--- config.mk ---
export PLATFORM = asap7
export DESIGN_NAME = online_otf_converter
export DESIGN_NICKNAME = d
export VERILOG_FILES = /design/src/rtl/online_pkg.sv /design/src/rtl/sd_digit_decode.sv /design/src/rtl/online_otf_converter.sv
export SDC_FILE = /design/constraint.sdc
export NUM_CORES = 1
export LEC_CHECK = 0
export ABC_AREA = 1
export BUFFER_PORTS_ARGS = -buffer_cell BUFx2_ASAP7_75t_R
export CAP_MARGIN = 30
export CORE_MARGIN = 2
export CORE_UTILIZATION = 59
export CORNER = TC
export CTS_CLUSTER_DIAMETER = 30
export DETAILED_ROUTE_END_ITERATION = 12
export PLACE_DENSITY_LB_ADDON = 0.2
export SETUP_SLACK_MARGIN = 15.0
export SLEW_MARGIN = 20
export SYNTH_ARGS = -nofsm -noshare
export SYNTH_HDL_FRONTEND = slang
export SYNTH_HIERARCHICAL = 1
export SYNTH_MINIMUM_KEEP_SIZE = 0
export SYNTH_SLANG_ARGS = --single-unit
--- constraint.sdc ---
# times in ps, capacitances in fF
create_clock -name clk -period 230 [get_ports clk]
set_input_delay 23 -clock clk [delete_from_list [all_inputs] [get_ports clk]]
set_output_delay 23 -clock clk [all_outputs]
set_load 2 [all_outputs]
--- src/rtl/online_pkg.sv ---
`default_nettype none
// ============================================================================
//  Module      : online_pkg
//  Description : Shared definitions for the on-line arithmetic stages:
//                signed-digit encodings and the two-state word FSM type.
//  Revision    : 1.0 - initial release
// ============================================================================
package online_pkg;

   // Signed-digit encoding {plus, minus}
   localparam logic [1:0] SD_POS  = 2'b10;
   localparam logic [1:0] SD_NEG  = 2'b01;
   localparam logic [1:0] SD_ZERO = 2'b00;
   localparam logic [1:0] SD_ILL  = 2'b11;

   // Word-level FSM shared by the on-line stages
   typedef enum logic [0:0] {
      IDLE = 1'b0,
      ACC  = 1'b1
   } online_state_t;

endpackage
`default_nettype wire

--- src/rtl/sd_digit_decode.sv ---
`default_nettype none
// ============================================================================
//  Module      : sd_digit_decode
//  Description : Combinational decode of a 2-bit signed digit into +1 / -1
//                flags plus an illegal-code flag. Code 11 decodes as zero.
//  Revision    : 1.0 - initial release
// ============================================================================
module sd_digit_decode
   import online_pkg::*;
(
   input  logic [1:0] digit,
   output logic       is_pos,
   output logic       is_neg,
   output logic       illegal
);

   // Exact-match decode keeps 11 out of both the +1 and -1 paths
   always_comb begin
      is_pos  = (digit == SD_POS);
      is_neg  = (digit == SD_NEG);
      illegal = (digit == SD_ILL);
   end

endmodule
`default_nettype wire

--- src/rtl/online_otf_converter.sv ---
`default_nettype none
// ============================================================================
//  Module      : online_otf_converter
//  Description : On-the-fly converter for an MSD-first signed-digit stream.
//                Keeps the Q / QM (= Q-1) register pair so the final
//                two's-complement value is available without a carry-
//                propagate add. Produces an (N+1)-bit result per N digits.
//  Options     : OTF_ILLEGAL_CHK_EN - build the sticky illegal-digit flag
//                driving err; otherwise err is tied low.
//  Revision    : 1.0 - initial release
// ============================================================================
module online_otf_converter
   import online_pkg::*;
#(
   parameter int N = 8
) (
   input  logic         clk,
   input  logic         rst_n,
   input  logic [1:0]   digit_in,
   input  logic         valid_in,
   input  logic         start,
   output logic [N:0]   result,
   output logic         result_valid,
   output logic         busy,
   output logic         err
);

   localparam int            CW     = $clog2(N + 1);
   localparam logic [CW-1:0] C_LAST = CW'(N);
   localparam logic [CW-1:0] C_ONE  = CW'(1);

   online_state_t state;
   online_state_t state_nx;

   logic [N:0]    q;
   logic [N:0]    qm;
   logic [CW-1:0] count;

   logic          is_pos;
   logic          is_neg;
   logic          digit_ill;

   logic          load;
   logic          accept;
   logic          complete;
   logic [N:0]    base_q;
   logic [N:0]    base_qm;
   logic [N:0]    q_nx;
   logic [N:0]    qm_nx;
   logic [CW-1:0] count_nx;

   sd_digit_decode u_decode (
      .digit   (digit_in),
      .is_pos  (is_pos),
      .is_neg  (is_neg),
      .illegal (digit_ill)
   );

   // Digit acceptance and Q/QM next values; a start digit converts from the reset pair
   always_comb begin
      load     = valid_in & start;
      accept   = valid_in & (start | (state == ACC));
      base_q   = load ? '0 : q;
      base_qm  = load ? '1 : qm;
      count_nx = load ? C_ONE : count + C_ONE;
      complete = accept & (count_nx == C_LAST);
      if (is_pos) begin
         q_nx  = {base_q[N-1:0], 1'b1};
         qm_nx = {base_q[N-1:0], 1'b0};
      end else if (is_neg) begin
         q_nx  = {base_qm[N-1:0], 1'b1};
         qm_nx = {base_qm[N-1:0], 1'b0};
      end else begin
         q_nx  = {base_q[N-1:0], 1'b0};
         qm_nx = {base_qm[N-1:0], 1'b1};
      end
   end

   // FSM state register
   always_ff @(posedge clk or negedge rst_n) begin
      if (!rst_n) state <= IDLE;
      else        state <= state_nx;
   end

   // FSM next state: completion returns to IDLE, any other accepted digit lands in ACC
   always_comb begin
      state_nx = state;
      if (complete)    state_nx = IDLE;
      else if (accept) state_nx = ACC;
   end

   // FSM outputs
   always_comb begin
      busy = (state == ACC);
   end

   // Q/QM datapath, digit counter and result capture
   always_ff @(posedge clk or negedge rst_n) begin
      if (!rst_n) begin
         q            <= '0;
         qm           <= '1;
         count        <= '0;
         result       <= '0;
         result_valid <= 1'b0;
      end else begin
         result_valid <= complete;
         if (accept) begin
            q     <= q_nx;
            qm    <= qm_nx;
            count <= complete ? '0 : count_nx;
         end
         if (complete) result <= q_nx;
      end
   end

`ifdef OTF_ILLEGAL_CHK_EN
   logic ill_flag;
   logic ill_nx;

   // Sticky per-word flag; a start digit begins a fresh word
   always_comb begin
      ill_nx = (load ? 1'b0 : ill_flag) | (accept & digit_ill);
   end

   // err is captured alongside result and holds with it
   always_ff @(posedge clk or negedge rst_n) begin
      if (!rst_n) begin
         ill_flag <= 1'b0;
         err      <= 1'b0;
      end else begin
         if (accept)   ill_flag <= ill_nx;
         if (complete) err      <= ill_nx;
      end
   end
`else
   logic ill_unused;

   // No checking logic in this build
   always_comb begin
      ill_unused = digit_ill;
      err        = 1'b0;
   end
`endif

endmodule
`default_nettype wire

; Word level (Yosys, flattened, before mapping)
; Cells that the tools add are included.
[totals]
inputBits = 6
elab_cells = 25
out_inout_bits = 12
reg_bits = 31
[classes]
n_eq_ne = 3
muxes = 10
n_reduce_logical = 1
bitwise = 4
addsub = 1
[op_table]
columns = operator, count
row1 = $mux W8, 3
row2 = $mux W9, 2
row3 = $mux W4, 2
row4 = $add A4 B1 Y4 const B, 1
row5 = $eq A4 B4 Y1 const B, 1
row6 = $and A1 B1 Y1, 3
row7 = $mux W1, 3
row8 = $eq A2 B1 Y1 const B, 1
row9 = $eq A2 B2 Y1 const B, 1
row10 = $reduce_bool A2 Y1, 1
row11 = $or A1 B1 Y1, 1

; Depth between registers and ports, before layout
; Gate-level depths: netlist of the first run.
[depth]
ltp_word = 5
mapped_depth = 10
ltp_nobuf = 8

; Modules after synthesis
; Netlist of the first run, hierarchy kept.
[modules_own_cells]
columns = mod, area_each_um2, instances, cells_per_inst, seq_area_each_um2
row1 = online_otf_converter, 26.944, 1, 190, 11.751
row2 = sd_digit_decode, 0.350, 1, 5, 0.000

; Worst setup path after synthesis of the first run
; No wires, ideal clock.
[synth_path]
kind = flip-flop to flip-flop
start = reg state (netlist: busy)
end = reg result[1]
path_stages_with_launch = 7
setup_time_ps = 28.6
period_less_slack_ps = 214.8
required_ps = 201.4
setup_slack_ps = 15.2
path_buffers = 1
arrival_ps = 186.2
path_cell_list = DFFASRHQNx1 -> INVx2 -> NAND2x2 -> BUFx6f -> NOR2x2 -> NAND2x2 -> OAI21x1
[synth_via]
elab_chain_cells = 3
[synth_lines]
columns = element, line_no
row1 = "start, declared", online_otf_converter.sv:32  ; online_state_t state;
row2 = "start signal, assigned", online_otf_converter.sv:82  ; else state <= state_nx;
row3 = $or A1 B1 Y1, online_otf_converter.sv:62  ; accept = valid_in & (start | (state == ACC));
row4 = $and A1 B1 Y1, online_otf_converter.sv:62
row5 = $and A1 B1 Y1, online_otf_converter.sv:66  ; complete = accept & (count_nx == C_LAST);
row6 = "end signal, assigned", online_otf_converter.sv:112  ; if (complete) result <= q_nx;
row7 = "end, declared", online_otf_converter.sv:22  ; output logic [N:0] result,
; No other way between the ends.
; A chain may end at the register's enable or synchronous reset.

; Worst setup path after layout of the first run
[layout_path]
start = reg state (netlist: busy)
end = reg q[0]
[layout_via]
elab_chain_cells = 2
[layout_lines]
columns = element, line_no
row1 = $or A1 B1 Y1, online_otf_converter.sv:62
row2 = $and A1 B1 Y1, online_otf_converter.sv:62
row3 = "end signal, assigned", online_otf_converter.sv:108  ; q <= q_nx;
row4 = "end, declared", online_otf_converter.sv:35  ; logic [N:0] q;
; No other way between the ends.

==> flow_summary.json, run 1 <==
{
  "wirelength_um": 446,
  "layout_common_cells": "DFFASRHQNx1, TIEHIx1, INVx1, OAI21x1",
  "cts-root-buf": "BUFx2",
  "grt_pass1_wl_um": 763,
  "clk_latency_ps": 50,
  "cts_tree": "built",
  "required_ps": 266,
  "fin_skew_ps": 4.17,
  "layout-drive-gt1-share_pct": 24.4,
  "final.setup.tns_ps": 0,
  "critPathCaptureType": "flop",
  "drc_errors": 0,
  "rr_endpoint": "q[0]",
  "final_cells": 298,
  "cap_viol_max_count": 0,
  "synthCells": 194,
  "crit_arrival_ps": 241,
  "rows": 24,
  "hpwlAfterDp_um": 360,
  "crit_end": "q[0]",
  "die_area_sq_um": 116,
  "post_drt_wl_per_cell_um": 1.50,
  "design_area_sq_um": 31.9,
  "fillers": 232,
  "min_period_over_period_pct": 89.2,
  "status": "finished, final reports clean",
  "cts_buffer_depth": 2,
  "cp_top_family": "flip-flops",
  "diodes": 0,
  "postRouteAntennaNets": 0,
  "post_cts_resized": 0,
  "critPathKind": "reg -> reg",
  "port_buffers": 16,
  "vdd_drop_max_uv": 2930,
  "grt_use_total_pct": 5.19,
  "ios": 18,
  "initialDrtViolationCount": 76,
  "dr.pass1.iters": 3,
  "cp_num_cells": 6,
  "placed_area_sq_um": 30.9,
  "path_cells": "INVx2 > NAND2x2 > NAND2x2 > BUFx6f > NAND2x1 > OA21x2",
  "grt_pass1_vias": 1605,
  "crit_fanout": 13,
  "nets": 256,
  "clkTransAtPathRegs_ps": 29,
  "r2r.worst_path.cells": 6,
  "synth_area_sq_um": 27.2,
  "critPathBufInv": 2,
  "area_growth_pct": 17.1,
  "rrSetupSlack_ps": 25,
  "finalWeightedCongestion": 0.526,
  "rsz0062_at_grt": "false",
  "powerDensity_nw_per_um2": 16900,
  "leakagePower_nw": 20.0,
  "crit_start": "busy",
  "die_h_um": 10.8,
  "critPathLaunchType": "flop",
  "worst_slew_pin_slew_ps": 60.0,
  "ys.warnings.count": 33,
  "cp_common_cell": "NAND2x2",
  "finalHoldViolCount": 0,
  "slew_violations": 0,
  "fmax_mhz": 4870,
  "routed_via_density": 5.84,
  "die_w_um": 10.8,
  "cts_inserted_buffers": 5,
  "fin_crit_ps": 205,
  "syn_avg_cell_area_sq_um": 0.140,
  "grt_max_degree": 16,
  "htree_levels": 2,
  "cts_sinks": 31,
  "r2r_start": "busy",
  "initial_core_util_pct": 62.7,
  "setup_viol": 0,
  "max_slew_margin_pct": 81.3,
  "placed_cells": 288,
  "cpMaxStageDelayCell": "DFFASRHQNx1",
  "grt.overflow.total": 0,
  "hp-class": "in -> async",
  "route.vias.total": 1741,
  "worst_path_largest_cell_delay_ps": 68,
  "coreArea_sq_um": 43.4
}
-- worst register-to-register path, stage by stage, from the launching register on --
cell and delay (ps):
DFFASRHQNx1 68, INVx2 17, NAND2x2 21, NAND2x2 16, BUFx6f 26, NAND2x1 19
OA21x2 25
-- worst min path at each step --
stage                from  endpoint  slack [ps]
finish              rst_n     qm[5]           8
global route        rst_n     qm[7]           7
CTS                 rst_n     qm[7]           8
detailed placement  rst_n  count[2]          37
global placement    rst_n  count[2]          37
floorplan           rst_n     qm[0]          -4
-- report_power, final --
group          total (mW)  leakage, nW  switching, mW  internal (mW)
clock               0.107        0.887         0.0520         0.0547
sequential          0.218         5.46         0.0190          0.199
combinational       0.214         13.6          0.131         0.0831
-- per-stage QoR --
step	setup slack (ps)	power [mW]	hold slack (ps)	utilization, %
finish	24.8	0.539	8.37	73.4
global route	18.0	0.562	6.83	73.4
CTS	25.1	0.543	7.63	73.4
detailed placement	20.4	0.438	37.3	71.2
global placement	24.1	0.435	37.2	71.2
floorplan	15.2	0.389	-3.67	-
-- area by class of cell --
cell class | count | area, sq um | area share, %
timing repair buffer | 29 | 2.38 | 7.46
multi-input combinational | 120 | 12.7 | 39.9
tap | 48 | 1.40 | 4.39
inverter | 31 | 1.47 | 4.62
sequential | 31 | 11.8 | 36.9
tie | 32 | 1.40 | 4.39
clock buffer | 7 | 0.744 | 2.33
-- registers in the layout, indices dropped and copies added (netlist names) --
signal and cells:
count 4, qm 8, result 9, result_valid 1, busy 1, q 8
-- repair_timing --
action / in CTS / in global routing
endpoints found under the hold margin: 16 / 0
setup buffers: 0 / 0
hold buffers: 3 / 0
-- per-layer routing --
layer / wire length [um] / GRT usage, % / vias up / part of all wire [%]
M1: - / - / 691 / -
M2: 181 / 12.1 / 964 / 41
M3: 210 / 9.57 / 72 / 47
M4: 40 / 1.91 / 14 / 9.0
M5: 13 / 1.82 / 0 / 2.9
M6: 0 / 0 / 0 / 0
M7: 0 / 0 / - / 0
Note: power is estimated with default switching activity, not from simulation.
==> run 2, diff against run 1 <==
--- a/config.mk
+++ b/config.mk
@@ -5,11 +5,10 @@
 export SDC_FILE = /design/constraint.sdc
 export NUM_CORES = 1
 export LEC_CHECK = 0
-export ABC_AREA = 1
 export BUFFER_PORTS_ARGS = -buffer_cell BUFx2_ASAP7_75t_R
 export CAP_MARGIN = 30
 export CORE_MARGIN = 2
-export CORE_UTILIZATION = 59
+export CORE_UTILIZATION = 58
 export CORNER = TC
 export CTS_CLUSTER_DIAMETER = 30
 export DETAILED_ROUTE_END_ITERATION = 12
==> flow_summary.json, run 2 <==
{
  "status": "complete, but fails checks",
  "violations": "setup timing",
  "finalHoldViolCount": 0,
  "route.vias.total": 1688,
  "grt.overflow.total": 0,
  "regMostFlops": "result",
  "place_ws_ps": -1.09,
  "max_slew_margin_pct": 68.8,
  "dr.pass1.iters": 3,
  "vdd_drop_max_uv": 6240,
  "rows": 23,
  "port_buffers": 16,
  "cts_sinks": 31,
  "area_growth_pct": 23.5,
  "cts_tree": "built",
  "holdWs_ps": 7.28,
  "syn_avg_cell_area_sq_um": 0.148,
  "grt_max_degree": 14,
  "critPathKind": "reg -> reg",
  "crit_arrival_ps": 273,
  "cap_viol_max_count": 0,
  "r2r_start": "busy",
  "grt_pass1_vias": 1507,
  "synthCells": 159,
  "fillers": 191,
  "ys.warnings.count": 33,
  "htree_levels": 2,
  "clkTransAtPathRegs_ps": 30,
  "worst_path_largest_cell_delay_ps": 69,
  "cp_common_cell": "OR4x1",
  "wl_m4_um": 49,
  "wirelength_um": 446,
  "final.setup.tns_ps": -47.5,
  "critPathLaunchType": "flop",
  "fin_util_pct": 74.3,
  "reg.largest.list": "result: 9 flops, q: 8 flops, qm: 8 flops",
  "setup_viol": 9,
  "powerDensity_nw_per_um2": 18500,
  "crit_fanout": 9,
  "fin_skew_ps": 4.52,
  "layout-drive-gt1-share_pct": 35.9,
  "fmax_mhz": 4190,
  "cts-root-buf": "BUFx2",
  "die_h_um": 10.4,
  "finalWeightedCongestion": 0.527,
  "hpwlAfterDp_um": 325,
  "nets": 228,
  "critPathCaptureType": "flop",
  "slew_violations": 0,
  "rsz0062_at_grt": "true",
  "die_w_um": 10.4,
  "crit_start": "busy",
  "coreArea_sq_um": 39.2,
  "worst_slew_pin_slew_ps": 99.8,
  "wl_m3_um": 223,
  "fin_crit_ps": 239,
  "synth_area_sq_um": 23.6,
  "clk_latency_ps": 51,
  "leakagePower_nw": 20.1,
  "die_area_sq_um": 108,
  "routed_via_density": 6.28,
  "cpMaxStageDelayCell": "DFFASRHQNx1",
  "initialDrtViolationCount": 27,
  "required_ps": 264,
  "layout_common_cells": "DFFASRHQNx1, TIEHIx1, BUFx2",
  "path_cells": "OR4x1 > OR4x1 > BUFx6f > NAND2x1 > OA21x2",
  "drc_errors": 0,
  "wl_m2_um": 155,
  "largest_reg_flops": 9,
  "postRouteAntennaNets": 0,
  "grt_pass1_wl_um": 744,
  "diodes": 0,
  "min_period_over_period_pct": 104,
  "initial_core_util_pct": 60.2,
  "cts_inserted_buffers": 5,
  "cts_buffer_depth": 2,
  "fin_ws_ps": -8.67,
  "grt_use_total_pct": 5.17,
  "hp-class": "in -> async",
  "ios": 18,
  "post_drt_wl_per_cell_um": 1.66
}
==> run 2: final timing paths <==
kind,to,slack (ps),depth (start not counted)
max,result[4],-9,5
min,qm[7],7,3
max reg2reg,result[4],-9,5
min reg2reg,qm[7],56,1
max in group asynchronous,count[2],159,4
min in group clk,count[2],11,3
==> run 2: critical path: cells and delay by family (launching register included) <==
family / cells / cell delay, ps
AOI/OAI and AO/OA: 1 / 23
and+or+nand+nor: 3 / 101
DFF: 1 / 69
buffers and inverters: 1 / 27
==> run 2: timing repair <==
action	in CTS	in global routing
setup buffers	3	1
resized for setup	1	5
endpoints found under the hold margin	19	0
setup endpoints to repair	21	24
hold buffers	3	0
pin swaps	1	2
cloned	2	1
==> run 2: power breakdown <==
part           switching [mW]  leakage, nW  internal [mW]
Combinational          0.0923         13.4         0.0999
Clock                  0.0549        0.964         0.0565
Sequential             0.0328         5.73          0.202
Total                   0.180         20.1          0.359
==> run 2: final cells by class <==
cell class                 count  area (sq um)  share of cell area (%)
clock buffer                   7         0.744                    2.55
tap                           46          1.34                    4.60
tie                           32          1.40                    4.80
sequential                    31          11.8                    40.3
clock inverter                 1        0.0729                   0.250
inverter                      20         0.933                    3.20
timing repair buffer          35          2.96                    10.2
multi-input combinational     97          9.94                    34.1
==> run 2: stage by stage <==
step / total power [mW] / cells / area [sq um]
floorplan: 0.372 / 189 / 24.9
global placement: 0.421 / 251 / 27.4
detailed placement: 0.426 / 251 / 27.4
CTS: 0.539 / 267 / 28.9
global route: 0.559 / 269 / 29.1
finish: 0.539 / 269 / 29.1
==> run 2: per-layer routing <==
layer  vias up  track usage, %  share of wire (%)
M1         628               -                  -
M2         922            11.8                 35
M3         123            9.97                 50
M4          15            1.66                 11
M5           0            1.79                3.8
M6           0               0                  0
M7           -               0                  0
==> run 3, diff against run 2 <==
--- a/config.mk
+++ b/config.mk
@@ -8,8 +8,9 @@
 export BUFFER_PORTS_ARGS = -buffer_cell BUFx2_ASAP7_75t_R
 export CAP_MARGIN = 30
 export CORE_MARGIN = 2
-export CORE_UTILIZATION = 58
+export CORE_UTILIZATION = 60
 export CORNER = TC
+export CTS_BUF_LIST = BUFx2_ASAP7_75t_R
 export CTS_CLUSTER_DIAMETER = 30
 export DETAILED_ROUTE_END_ITERATION = 12
 export PLACE_DENSITY_LB_ADDON = 0.2
==> flow_summary.json, run 3 (synthesis results as in run 2) <==
{
  "status": "complete, but fails checks",
  "violations": "setup timing",
  "hp-class": "in -> reg",
  "htree_levels": 2,
  "grt_pass1_vias": 1534,
  "holdWs_ps": 6.48,
  "fmax_mhz": 4190,
  "critPathKind": "reg -> reg",
  "grt_max_degree": 16,
  "dr.pass1.iters": 3,
  "clk_latency_ps": 52,
  "coreArea_sq_um": 36.9,
  "use_m2_pct": 12.5,
  "largest_reg_flops": 9,
  "rrSetupSlack_ps": -9,
  "m3_usage_pct": 10.1,
  "fin_skew_ps": 5.28,
  "nets": 232,
  "crit_fanout": 4,
  "fin_ws_ps": -8.60,
  "layout_common_cells": "DFFASRHQNx1, TIEHIx1, BUFx2",
  "vdd_drop_max_uv": 6460,
  "grt_use_total_pct": 5.30,
  "reg.largest.list": "result: 9 flops, q: 8 flops, qm: 8 flops",
  "diodes": 0,
  "critPathCaptureType": "flop",
  "route.vias.total": 1716,
  "required_ps": 265,
  "crit_start": "count[0]",
  "layout-drive-gt1-share_pct": 37.4,
  "finalHoldViolCount": 0,
  "setup_viol": 9,
  "finalWeightedCongestion": 0.531,
  "port_buffers": 16,
  "rows": 22,
  "rr_endpoint": "result[6]",
  "min_path_cells": 3,
  "fin_crit_ps": 239,
  "crit_arrival_ps": 274,
  "fillers": 172,
  "area_growth_pct": 23.9,
  "die_h_um": 10.3,
  "final.setup.tns_ps": -69.9,
  "regMostFlops": "result",
  "initial_core_util_pct": 64.0,
  "ios": 18,
  "clkTransAtPathRegs_ps": 33,
  "cts_sinks": 31,
  "die_area_sq_um": 106,
  "grtUsagem4_pct": 1.75,
  "hold_path.startpoint": "start",
  "rsz0062_at_grt": "true",
  "worst_slew_pin_slew_ps": 99.7,
  "min_period_over_period_pct": 104,
  "initialDrtViolationCount": 53,
  "die_w_um": 10.3,
  "post_drt_wl_per_cell_um": 1.70,
  "powerDensity_nw_per_um2": 17800,
  "r2r.worst_path.cells": 5,
  "multiInputGateArea_sq_um": 10.0,
  "gr-max-usage-layer": "M2",
  "cts_tree": "built",
  "drc_errors": 0,
  "wirelength_um": 462,
  "cts-root-buf": "BUFx2",
  "leakagePower_nw": 20.4,
  "cap_viol_max_count": 0,
  "slew_violations": 0,
  "cts_buffer_depth": 2,
  "min_to": "count[2]",
  "grt.overflow.total": 0,
  "cts_inserted_buffers": 5,
  "routed_via_density": 6.33,
  "final-seq-area_sq_um": 11.8,
  "critPathLaunchType": "flop",
  "max_slew_margin_pct": 68.9,
  "grt_pass1_wl_um": 746,
  "postRouteAntennaNets": 0,
  "hpwlAfterDp_um": 320,
  "r2r_start": "count[0]"
}
## run 3: cell types whose count changed in the layout (fill, tap and decap cells not counted)
cell | previous run | this run
BUFx6f | 3 | 4
BUFx8 | 1 | 0
INVx3 | 2 | 1
BUFx10 | 1 | 0
BUFx2 | 24 | 26
NOR2x2 | 0 | 1
INVx2 | 2 | 5
BUFx3 | 13 | 14
NOR2x1 | 3 | 2
## run 3: what timing repair did
action                                  4_1_cts  5_1_grt
endpoints found under the hold margin        16        0
cloned                                        2        2
setup buffers                                 6        1
pin swaps                                     1        4
endpoints found under the setup margin       19       23
gates resized for setup                       2        5
hold buffers                                  3        0
## run 3: stage by stage
| step | worst slack (ps) | utilization (%) | area, sq um | cells | power, mW |
|---|---|---|---|---|---|
| 2_1_floorplan | -19.7 | - | 24.9 | 189 | 0.372 |
| 3_3_place_gp | 0.614 | 74.1 | 27.3 | 249 | 0.420 |
| 3_5_place_dp | -2.31 | 74.1 | 27.3 | 249 | 0.426 |
| 4_1_cts | -6.00 | 78.3 | 28.9 | 268 | 0.516 |
| 5_1_grt | -15.0 | 79.3 | 29.2 | 271 | 0.540 |
| 6_report | -8.60 | 79.3 | 29.2 | 271 | 0.521 |
## run 3: layer usage
metal	wire length (um)	share of wire, %
M7	0	0
M6	0	0
M5	12	2.6
M4	50	11
M3	229	50
M2	169	37
## run 3: final cells by class
class | count | area share [%]
Clock buffer | 5 | 1.25
Clock inverter | 3 | 0.648
Inverter | 20 | 3.14
Multi-Input combinational cell | 97 | 34.2
Sequential cell | 31 | 40.2
Tap cell | 44 | 4.39
Tie cell | 32 | 4.79
Timing Repair Buffer | 39 | 11.4
## run 3: worst max-delay path, stage by stage, from the launching register on
cell and delay, ps:
DFFASRHQNx1 67, OR4x1 43, OR4x1 46, BUFx3 30
NAND2x1 11, OA21x2 23
## run 3: report_power, final
| part | total [mW] | switching [mW] | internal, mW | leakage, nW |
|---|---|---|---|---|
| Combinational | 0.204 | 0.0957 | 0.109 | 14.1 |
| Clock | 0.0823 | 0.0562 | 0.0261 | 0.520 |
| Sequential | 0.235 | 0.0325 | 0.202 | 5.73 |
| Total | 0.521 | 0.184 | 0.337 | 20.4 |
## run 3: how the worst max path moves through the flow
stage	to	cells past startpoint
floorplan	result[6]	6
global placement	result[3]	5
detailed placement	result[4]	5
CTS	result[3]	5
global route	result[2]	5
finish	result[6]	5
